`src/rtl/count_step_sequencer.sv`:
```
// Burst controller for the shared up/down step counter: arbitrates two requesters
// round-robin, drives step enable/direction/size and tracks the expected count.
module count_step_sequencer #(
    parameter int unsigned N     = 4,
    parameter int unsigned REP_W = 4
) (
    input  logic             clk,
    input  logic             reset,
    input  logic [1:0]       req_valid,
    output logic [1:0]       req_ready,
    input  logic             req_dir0,
    input  logic             req_inc0,
    input  logic [REP_W-1:0] req_reps0,
    input  logic             req_dir1,
    input  logic             req_inc1,
    input  logic [REP_W-1:0] req_reps1,
    input  logic             abort,
    output logic             step_en,
    output logic             up_down,
    output logic             inc,
    output logic [N-1:0]     shadow_count,
    output logic             busy,
    output logic             done,
    output logic             done_id,
    output logic             wrapped,
    output logic             aborted
);
    localparam int unsigned NW = N + 1;

    typedef enum logic [1:0] {IDLE, STEP, DONE} state_t;

    state_t           state, state_next;
    logic             last_grant;
    logic             cmd_id, cmd_dir, cmd_inc;
    logic             wrap_acc, abort_acc;
    logic [REP_W-1:0] remaining;
    logic [N-1:0]     shadow;

    logic             grant_id;
    logic             accept;
    logic             sel_dir, sel_inc;
    logic [REP_W-1:0] sel_reps;
    logic [NW-1:0]    step_w;
    logic [NW-1:0]    up_sum;
    logic             wrap_now;
    logic [N-1:0]     shadow_next;

    // Round-robin arbitration; only offered while idle.
    always_comb begin
        req_ready = 2'b00;
        grant_id  = 1'b0;
        if (state == IDLE) begin
            unique case (req_valid)
                2'b01:   begin req_ready = 2'b01; grant_id = 1'b0; end
                2'b10:   begin req_ready = 2'b10; grant_id = 1'b1; end
                2'b11:   begin
                    grant_id  = ~last_grant;
                    req_ready = last_grant ? 2'b01 : 2'b10;
                end
                default: begin req_ready = 2'b00; grant_id = 1'b0; end
            endcase
        end
    end

    assign accept   = |req_ready;
    assign sel_dir  = grant_id ? req_dir1  : req_dir0;
    assign sel_inc  = grant_id ? req_inc1  : req_inc0;
    assign sel_reps = grant_id ? req_reps1 : req_reps0;

    // Step arithmetic, one bit wider so the carry/borrow exposes a wrap.
    assign step_w      = cmd_inc ? NW'(2) : NW'(1);
    assign up_sum      = {1'b0, shadow} + step_w;
    assign wrap_now    = cmd_dir ? ({1'b0, shadow} < step_w) : up_sum[N];
    assign shadow_next = cmd_dir ? (shadow - step_w[N-1:0]) : up_sum[N-1:0];

    always_ff @(posedge clk) begin
        if (reset) state <= IDLE;
        else       state <= state_next;
    end

    always_comb begin
        state_next = state;
        unique case (state)
            IDLE: if (accept) state_next = (sel_reps == '0) ? DONE : STEP;
            STEP: if (abort || remaining == REP_W'(1)) state_next = DONE;
            DONE: state_next = IDLE;
            default: state_next = IDLE;
        endcase
    end

    always_comb begin
        step_en = (state == STEP) && !abort;
        up_down = (state == STEP) && cmd_dir;
        inc     = (state == STEP) && cmd_inc;
        busy    = (state != IDLE);
        done    = (state == DONE);
        done_id = done && cmd_id;
        wrapped = done && wrap_acc;
        aborted = done && abort_acc;
    end

    // Command latch, shadow count and per-burst accumulators.
    always_ff @(posedge clk) begin
        if (reset) begin
            last_grant <= 1'b1;
            cmd_id     <= 1'b0;
            cmd_dir    <= 1'b0;
            cmd_inc    <= 1'b0;
            remaining  <= '0;
            shadow     <= '0;
            wrap_acc   <= 1'b0;
            abort_acc  <= 1'b0;
        end else begin
            unique case (state)
                IDLE: if (accept) begin
                    cmd_id     <= grant_id;
                    cmd_dir    <= sel_dir;
                    cmd_inc    <= sel_inc;
                    remaining  <= sel_reps;
                    last_grant <= grant_id;
                    wrap_acc   <= 1'b0;
                    abort_acc  <= 1'b0;
                end
                STEP: begin
                    if (abort) begin
                        abort_acc <= 1'b1;
                    end else begin
                        remaining <= remaining - REP_W'(1);
                        shadow    <= shadow_next;
                        if (wrap_now) wrap_acc <= 1'b1;
                    end
                end
                default: ;
            endcase
        end
    end

    assign shadow_count = shadow;
endmodule

```
`config.mk`:
```
export PLATFORM = asap7
export DESIGN_NAME = count_step_sequencer
export DESIGN_NICKNAME = d
export VERILOG_FILES = /design/src/rtl/count_step_sequencer.sv
export SDC_FILE = /design/constraint.sdc
export NUM_CORES = 1
export LEC_CHECK = 0
export CAP_MARGIN = 15
export CELL_PAD_IN_SITES_DETAIL_PLACEMENT = 1
export CELL_PAD_IN_SITES_GLOBAL_PLACEMENT = 1
export CORE_ASPECT_RATIO = 1.2
export CORE_MARGIN = 0.75
export CORE_UTILIZATION = 45
export CORNER = TC
export DETAILED_ROUTE_END_ITERATION = 12
export DONT_BUFFER_PORTS = 1
export GPL_TIMING_DRIVEN = 0
export PLACE_DENSITY = 0.84
export SYNTH_ARGS = -nofsm -noshare
export SYNTH_HDL_FRONTEND = slang
export SYNTH_SLANG_ARGS = --single-unit
```
`constraint.sdc`:
```
# times in ps, capacitances in fF
create_clock -name clk -period 300 [get_ports clk]
set_input_delay 15 -clock clk [delete_from_list [all_inputs] [get_ports clk]]
set_output_delay 15 -clock clk [all_outputs]
set_load 2 [all_outputs]
```
# Yosys cells after proc, flatten, opt, wreduce, memory -nomap -nowiden

Index checks and enable logic that the tools add are counted.

Add/sub/neg operators: 3
Multiply operators: 0
Divide/modulo/power cells: 0
Magnitude comparators: 1
Equal/unequal tests: 11
Shift operators: 0
Muxes and demuxes: 24
Bitwise gates (word level): 2
Reductions and logical operators: 19

Operator list:

| kind                                                 | number |
|---|---|
| 2-to-1 mux 4 bit                                     | 4 |
| 2-to-1 mux 2 bit                                     | 6 |
| != test 2 bit (second input constant)                | 5 |
| 2-to-1 mux 1 bit                                     | 8 |
| case mux 4 bit (2 select lines)                      | 1 |
| equality test 2 bit (second input constant)          | 3 |
| logical AND 1 bit                                    | 6 |
| case mux 1 bit (2 select lines)                      | 3 |
| case mux 2 bit (3 select lines)                      | 1 |
| AND reduction 2 bit                                  | 3 |
| AND reduction 3 bit                                  | 2 |
| adder 4 x 2 -> 5 bit                                 | 1 |
| equality test 2 x 1 -> 1 bit (second input constant) | 2 |
| equality test 4 x 1 -> 1 bit (second input constant) | 1 |
| logical NOT 4 bit                                    | 1 |
| less-than comparator 4 x 2 -> 1 bit                  | 1 |
| case mux 2 bit (2 select lines)                      | 1 |
| AND reduction 4 bit                                  | 1 |
| nonzero test 2 bit                                   | 2 |
| subtractor 4 x 1 -> 4 bit (second input constant)    | 1 |
| subtractor 4 x 2 -> 4 bit                            | 1 |
| logical NOT 2 bit                                    | 1 |
| NOT 1 bit                                            | 2 |
| OR reduction 2 bit                                   | 1 |
| other kinds (2)                                      | 2 |

Flip-flop bits (word level): 16
Bits in latches: 0
Memory bits (writable): 0
Memory bits (read-only): 0
Input bits: 17
Output and inout bits: 14
Memories: 0

# Logic depth before layout (Yosys ltp)

Gate-level depths: netlist of run 1.

Depth after elaboration: 8
Depth in mapped cells: 8
Gate-level depth less buffers: 7

# Worst setup path before layout of run 1

Ideal clock, no wire load.

Path kind: register -> register
Start: reg state[0]
End: reg remaining[3]
Setup time: 20.1 ps
Arrival: 223.4 ps
Path slack: 56.5 ps
Stages on the path, launching flop included: 7
Path buffers: 1
Clock period less this slack: 243.5 ps
Cell sequence: DFFHQNx1 > BUFx2 > OA211x2 > AO31x2 > OA21x2 > OA21x2 > OA211x2

Word-level cells in the longest chain between the ends: 5
Elaborated cells on any way between the ends: 12
Those cells by class: eq/ne (3); mux (5); reduce/logical (4)

RTL lines:

| what                                                                          | line    | text |
|---|---|---|
| from (decl)                                                                   | 32      | `state_t state, state_next;` |
| from (signal assigned)                                                        | 78      | `else state <= state_next;` |
| logical NOT 2 bit                                                             | 52, 114 |  |
| 2-to-1 mux 1 bit / 2-to-1 mux 2 bit (equally long branches)                   | 52      | `if (state == IDLE) begin` |
| 2-to-1 mux 4 bit / OR reduction 2 bit (equally long branches)                 | 68, 65  |  |
| 2-to-1 mux 4 bit / != test 2 bit (equally long branches)                      | -       |  |
| case mux 4 bit (2 select lines) / AND reduction 3 bit (equally long branches) | -       |  |
| to (signal assigned)                                                          | 119     | `remaining <= sel_reps;` |
| to (signal assigned)                                                          | 128     | `remaining <= remaining - REP_W'(1);` |
| to (decl)                                                                     | 36      | `logic [REP_W-1:0] remaining;` |

Parallel ways exist; a longest one is shown, timed or not. The select of a mux whose other input is x is not followed.
A chain may end at the register's enable or synchronous reset.

# Final worst setup path of run 1

Start: reg state[1]
End: reg remaining[0]

Word-level cells in the longest chain between the ends: 5
Elaborated cells on any way between the ends: 12
Those cells by class: eq/ne (3); mux (5); reduce/logical (4)

RTL lines:

| what                            | line | text |
|---|---|---|
| logical NOT 2 bit               | 52   |  |
| 2-to-1 mux 1 bit                | 52   |  |
| named net grant_id              | 39   | `logic grant_id;` |
| 2-to-1 mux 4 bit                | 68   | `assign sel_reps = grant_id ? req_reps1 : req_reps0;` |
| 2-to-1 mux 4 bit                | 115  | `IDLE: if (accept) begin` |
| case mux 4 bit (2 select lines) | 114  | `unique case (state)` |

The timed path passes the listed nets, and every way through them passes these cells. The select of a mux whose other input is x is not followed.

==> metrics.yaml, run 1 <==
cts_resized: 0
yosys_warnings: 1
period_share_pct: 88.7
synth_xor_area_share_pct: 4.05
synth_nets: 152
clock_latency_ps: 42
num_rows: 23
pin_count: 31
rsz0062_at_grt: "false"
initial_utilization_pct: 47.3
yosys_register_bits: 16
arrival_ps: 300
drtIter0Drc: 22
drt-total-wl_um: 311
dieArea_um2: 55.3
cp.required_ps: 334
syn2layout_area_growth_pct: 14.9
finalPower_mw: 0.270
drc: 0
grt_pass1_vias: 1199
cts_inserted_buffers: 3
overflow: 0
tns_ps: 0
crit_fanout: 9
setup_viol: 0
port_buffers: 0
cp-start-kind: "register"
final-max-slew-violation-count: 0
grt_pass1_wl_um: 513
status: "finished clean"
fmaxAchievable_mhz: 3760
skew_ps: 2.56
synth-simple-area-share_pct: 30.4
grt_usage_pct: 7.09
firstDrtPassIters: 4
peakVddDrop_mv: 6.70
fin_crit_ps: 266
p_leak_nw: 15.0
max-slew-margin-rel_pct: 79.4
synthFlopType: "DFFHQNx1"
syn_area_per_cell_um2: 0.117
grt_max_degree: 11
hpwl_um: 253
synth_fa_ha_area_share_pct: 0
hold_path.class: "input pin to register"
crit_slowest_cell: "DFFHQNx1"
die_w_um: 6.92
ant_nets: 0
clk_pin_slew_ps: 26
clock_sinks: 16
tightest_slew_ps: 65.9
final_nets: 168
die_y_um: 8
dr_total_vias: 1198
vias_per_cell: 6.14
drt-m2-wl_um: 124
gp_congestion: 0.507
htreeDepth: 1
drv_cap: 0
slowest_delay_ps: 57
synth_comb_area_leader: "simple AND/OR/NAND/NOR gates"
m4_length_um: 31
post_drt_wl_per_cell_um: 1.59
synthCells: 135
synthArstFlopShare_pct: 0
p_per_area_nw_per_um2: 14800
dr_wl_m3_um: 142
ys_types: 27
crit_path_cell_trace: "BUFx6f, AND2x4, INVx6, AO211x2, INVx6, NAND2x1, AO21x1, BUFx2, AOI21x1, BUFx2"
layout_common_cells: "INVx1, BUFx2, DFFHQNx1, AO21x1, AND2x2"
drive_gt1_share_pct: 38.9
synth_compound_area_share_pct: 26.2
fp.coreArea_um2: 33.5
ys_seq_area_share_pct: 29.4
clockRootBuffer: "BUFx2"
worstSetupEndpointType: "register"
cts_tree: "built"
syn_area_um2: 15.8
antenna_cells: 0
finalHoldViolCount: 0
crit_type: "register to register"
clk_path_buf_depth: 2
through the flow:
stage | worst slack, ps | util (%) | hold slack, ps | cell area (µm²) | instances
global route | 23.1 | 54.3 | 0.985 | 18.2 | 195
global placement | 45.6 | 51.3 | 42.1 | 17.2 | 181
finish | 33.9 | 54.3 | 3.47 | 18.2 | 195
detailed placement | 42.7 | 51.3 | 42.6 | 17.2 | 181
floorplan | 56.5 | - | 37.5 | 15.8 | 135
CTS | 33.7 | 54.3 | 2.62 | 18.2 | 195
cells in the mapped netlist, types with 4 or more instances:
cell type	n	area, µm²
AND2x2	10	0.875
AND3x1	7	0.612
AO21x1	10	0.875
BUFx2	5	0.365
DFFHQNx1	16	4.67
INVx1	19	0.831
NAND2x1	9	0.787
NOR2x1	5	0.437
OA211x2	9	1.05
OA21x2	6	0.612
OR3x1	9	0.787
OR4x1	5	0.510
XNOR2x2	4	0.642
what timing repair did:
action,in CTS,in global routing
hold buffers,11,0
hold endpoints to repair,6,0
setup buffers,0,0
metal layers:
metal	up-vias	global-route usage [%]	part of all wire (%)
M5	0	3.03	4.2
M1	491	-	-
M2	628	14.7	40
M3	66	14.0	46
M7	-	0	0
M4	13	2.88	10
M6	0	0	0
flip-flops by register name (all words and copies together), names as in the netlist:
| register | count |
|---|---|
| remaining | 4 |
| shadow_count | 4 |
| state | 2 |
| abort_acc | 1 |
| cmd_dir | 1 |
| cmd_id | 1 |
| cmd_inc | 1 |
| last_grant | 1 |
| wrap_acc | 1 |
critical path, delay by kind of cell, from the launching register on:
family                 cells  cell delay [ps]
and+or+nand+nor            2               34
buffers and inverters      5               91
AOI/OAI and AO/OA          3               73
DFF                        1               57
kinds of logic after synthesis:
group           Yosys count
xor+xnor                  4
compound gates           36
flops                    16
simple gates             52
buf+inv                  27
final timing paths:
kind                   to  slack [ps]  cells past startpoint     start
min               cmd_dir           3                      2  req_dir0
min reg2reg      wrap_acc          60                      1  wrap_acc
max reg2reg  remaining[0]          34                     10  state[1]
max          remaining[0]          34                     10  state[1]
cell type report:
| type | instances | area [µm²] |
|---|---|---|
| Buffer | 6 | 0.510 |
| Multi-Input combinational cell | 92 | 9.61 |
| Clock buffer | 3 | 0.219 |
| Fill cell | 252 | 15.3 |
| Tap cell | 46 | 1.34 |
| Timing Repair Buffer | 11 | 0.802 |
| Inverter | 21 | 1.06 |
| Sequential cell | 16 | 4.67 |
power by group:
part / internal, mW / switching (mW) / total [mW]
sequential: 0.0846 / 0.0106 / 0.0953
combinational: 0.0730 / 0.0728 / 0.146
clock: 0.0104 / 0.0181 / 0.0285
Note: power is estimated with default switching activity, not from simulation.
==> run 2: changes to the inputs <==
BUFFER_PORTS_ARGS = -buffer_cell BUFx2_ASAP7_75t_R   (was default)
CORE_UTILIZATION = 40   (was 45)
DONT_BUFFER_PORTS = default   (was 1)
PLACE_DENSITY = 0.87   (was 0.84)
==> run 2 against run 1 <==
Net effect:
- global-route usage is 0.46 points higher
- clock skew is 0.96 ps higher
- sequential share of layout area is 2.1 points lower
==> metrics.yaml, run 2 (synthesized netlist as in run 1, its figures left out) <==
status: "finished clean"
cts_tree: "built"
grt_usage_pct: 7.55  # +0.46 points
hold_depth: 3  # +1
dieArea_um2: 60.8  # +9.9%
num_rows: 25  # +8.7%
cts_setup_buffers: 0  # unchanged
cts_resized: 0  # unchanged
grt_pass1_vias: 1351  # +13%
drive_gt1_share_pct: 46.2  # +7.2 points
peakVddDrop_mv: 4.84  # -28%
htreeDepth: 1  # unchanged
hp-start: "reset"
hpwl_um: 285  # +13%
crit_path_cell_trace: "BUFx6f, AND2x4, INVx6, AO211x2, INVx6, BUFx2, BUFx2"
clockRootBuffer: "BUFx2"
hold_path.class: "input pin to register"
antenna_cells: 0  # unchanged
layout_commonest_cell: "BUFx2"
clock_latency_ps: 45  # +2 ps
fillers: 288  # +14%
fmaxAchievable_mhz: 3580  # -4.7%
worstSetupEndpointType: "primary output"
r2r_end: "remaining[3]"
period_share_pct: 93.1  # +4.4 points
reg2reg_depth: 6  # -4
drc: 0  # unchanged
ctsHoldBuffers: 1  # -10
p_leak_nw: 16.9  # +13%
rsz0062_at_grt: "false"
tightest_slew_ps: 65.5  # -0.379 ps
vias_per_cell: 5.81  # -5.4%
finalHoldViolCount: 0  # unchanged
drtIter0Drc: 22  # unchanged
cts_inserted_buffers: 3  # unchanged
post_drt_wl_per_cell_um: 1.58  # -0.65%
final_nets: 187  # +11%
drt-total-wl_um: 347  # +12%
skew_ps: 3.52  # +0.964 ps
final-max-slew-violation-count: 0  # unchanged
cp.required_ps: 285  # -49 ps
grt_max_degree: 11  # unchanged
crit_slowest_cell: "DFFHQNx1"
arrival_ps: 264  # -36 ps
setup_viol: 0  # unchanged
max-slew-margin-rel_pct: 79.5  # +0.12 points
slowest_delay_ps: 57  # about the same
drv_cap: 0  # unchanged
firstDrtPassIters: 2  # -2
clk_path_buf_depth: 2  # unchanged
syn2layout_area_growth_pct: 25.1
fin_crit_ps: 279  # +13.1 ps
crit_type: "register to primary output"
cp-start-kind: "register"
die_y_um: 8.40  # +4.9%
dr_total_vias: 1273  # +6.3%
die_w_um: 7.25  # +4.8%
layout_common_cells: "BUFx2, INVx1, DFFHQNx1, AO21x1, AND2x2"
path_delay_family: "buffers and inverters"
crit_fanout: 9  # unchanged
clk_pin_slew_ps: 31  # +4 ps
gp_congestion: 0.495  # -2.4%
finalPower_mw: 0.285  # +5.7%
path_buf_inv: 5  # unchanged
grt_pass1_wl_um: 564  # +9.9%
overflow: 0  # unchanged
pin_count: 31  # unchanged
regToRegSetupSlack_ps: 39  # +6 ps
min_to: "remaining[1]"
p_per_area_nw_per_um2: 14400  # -2.9%
clock_sinks: 16  # unchanged
tns_ps: 0  # unchanged
initial_utilization_pct: 41.0  # -6.2 points
fp.coreArea_um2: 38.6  # +15%
ant_nets: 0  # unchanged
reg2reg_from: "state[0]"
port_buffers: 29  # +29
-- run 2: changes by cell type in the layout (fill, tap and decap cells not counted), sizes merged --
cell | before | now
BUF | 20 | 40
-- run 2: how the worst max path moves through the flow --
| stage | start | cells after the start | to | slack (ps) |
|---|---|---|---|---|
| finish | state[1] | 7 | req_ready[1] | 21 |
| global route | state[1] | 7 | req_ready[1] | 10 |
| CTS | state[1] | 7 | req_ready[1] | 21 |
| detailed placement | state[0] | 6 | remaining[3] | 42 |
| global placement | state[0] | 6 | remaining[3] | 45 |
| floorplan | state[0] | 6 | remaining[3] | 56 |
-- run 2: metal layers --
| layer | global-route usage [%] | part of all wire, % | vias to the layer above | wire (µm) |
|---|---|---|---|---|
| M7 | 0 | 0 | - | 0 |
| M6 | 0 | 0 | 0 | 0 |
| M5 | 3.31 | 4.6 | 0 | 16 |
| M4 | 2.26 | 6.3 | 20 | 22 |
| M3 | 16.7 | 52 | 58 | 179 |
| M2 | 14.2 | 37 | 665 | 128 |
| M1 | - | - | 530 | - |
-- run 2: power breakdown --
part / internal, mW / switching, mW
clock network: 0.0164 / 0.0212
registers: 0.0846 / 0.0109
logic: 0.0760 / 0.0760
-- run 2: worst reg2reg max path, stage by stage, from the launching register on --
cell,delay [ps]
DFFHQNx1,61
BUFx2,38
OA211x2,54
AO31x2,30
OA21x2,19
OA21x2,23
OA211x2,35
-- run 2: layout make-up --
type,count,area (µm²),area share [%]
multi-input combinational,92,9.61,48.5
sequential,16,4.67,23.5
timing repair buffer,30,2.19,11.0
tap,50,1.46,7.35
inverter,21,1.06,5.37
buffer,6,0.510,2.57
clock buffer,4,0.335,1.69
-- run 2: stage by stage --
| stage | instances | setup WS, ps | cell area [µm²] | hold slack (ps) | utilization (%) |
|---|---|---|---|---|---|
| 3_5_place_dp | 214 | 41.6 | 19.4 | 43.4 | 50.3 |
| 6_report | 219 | 20.8 | 19.8 | 4.59 | 51.3 |
| 3_3_place_gp | 214 | 45.1 | 19.4 | 42.3 | 50.3 |
| 4_1_cts | 219 | 20.7 | 19.8 | 5.83 | 51.3 |
| 2_1_floorplan | 135 | 56.5 | 15.8 | 37.5 | - |
| 5_1_grt | 219 | 10.2 | 19.8 | 3.95 | 51.3 |
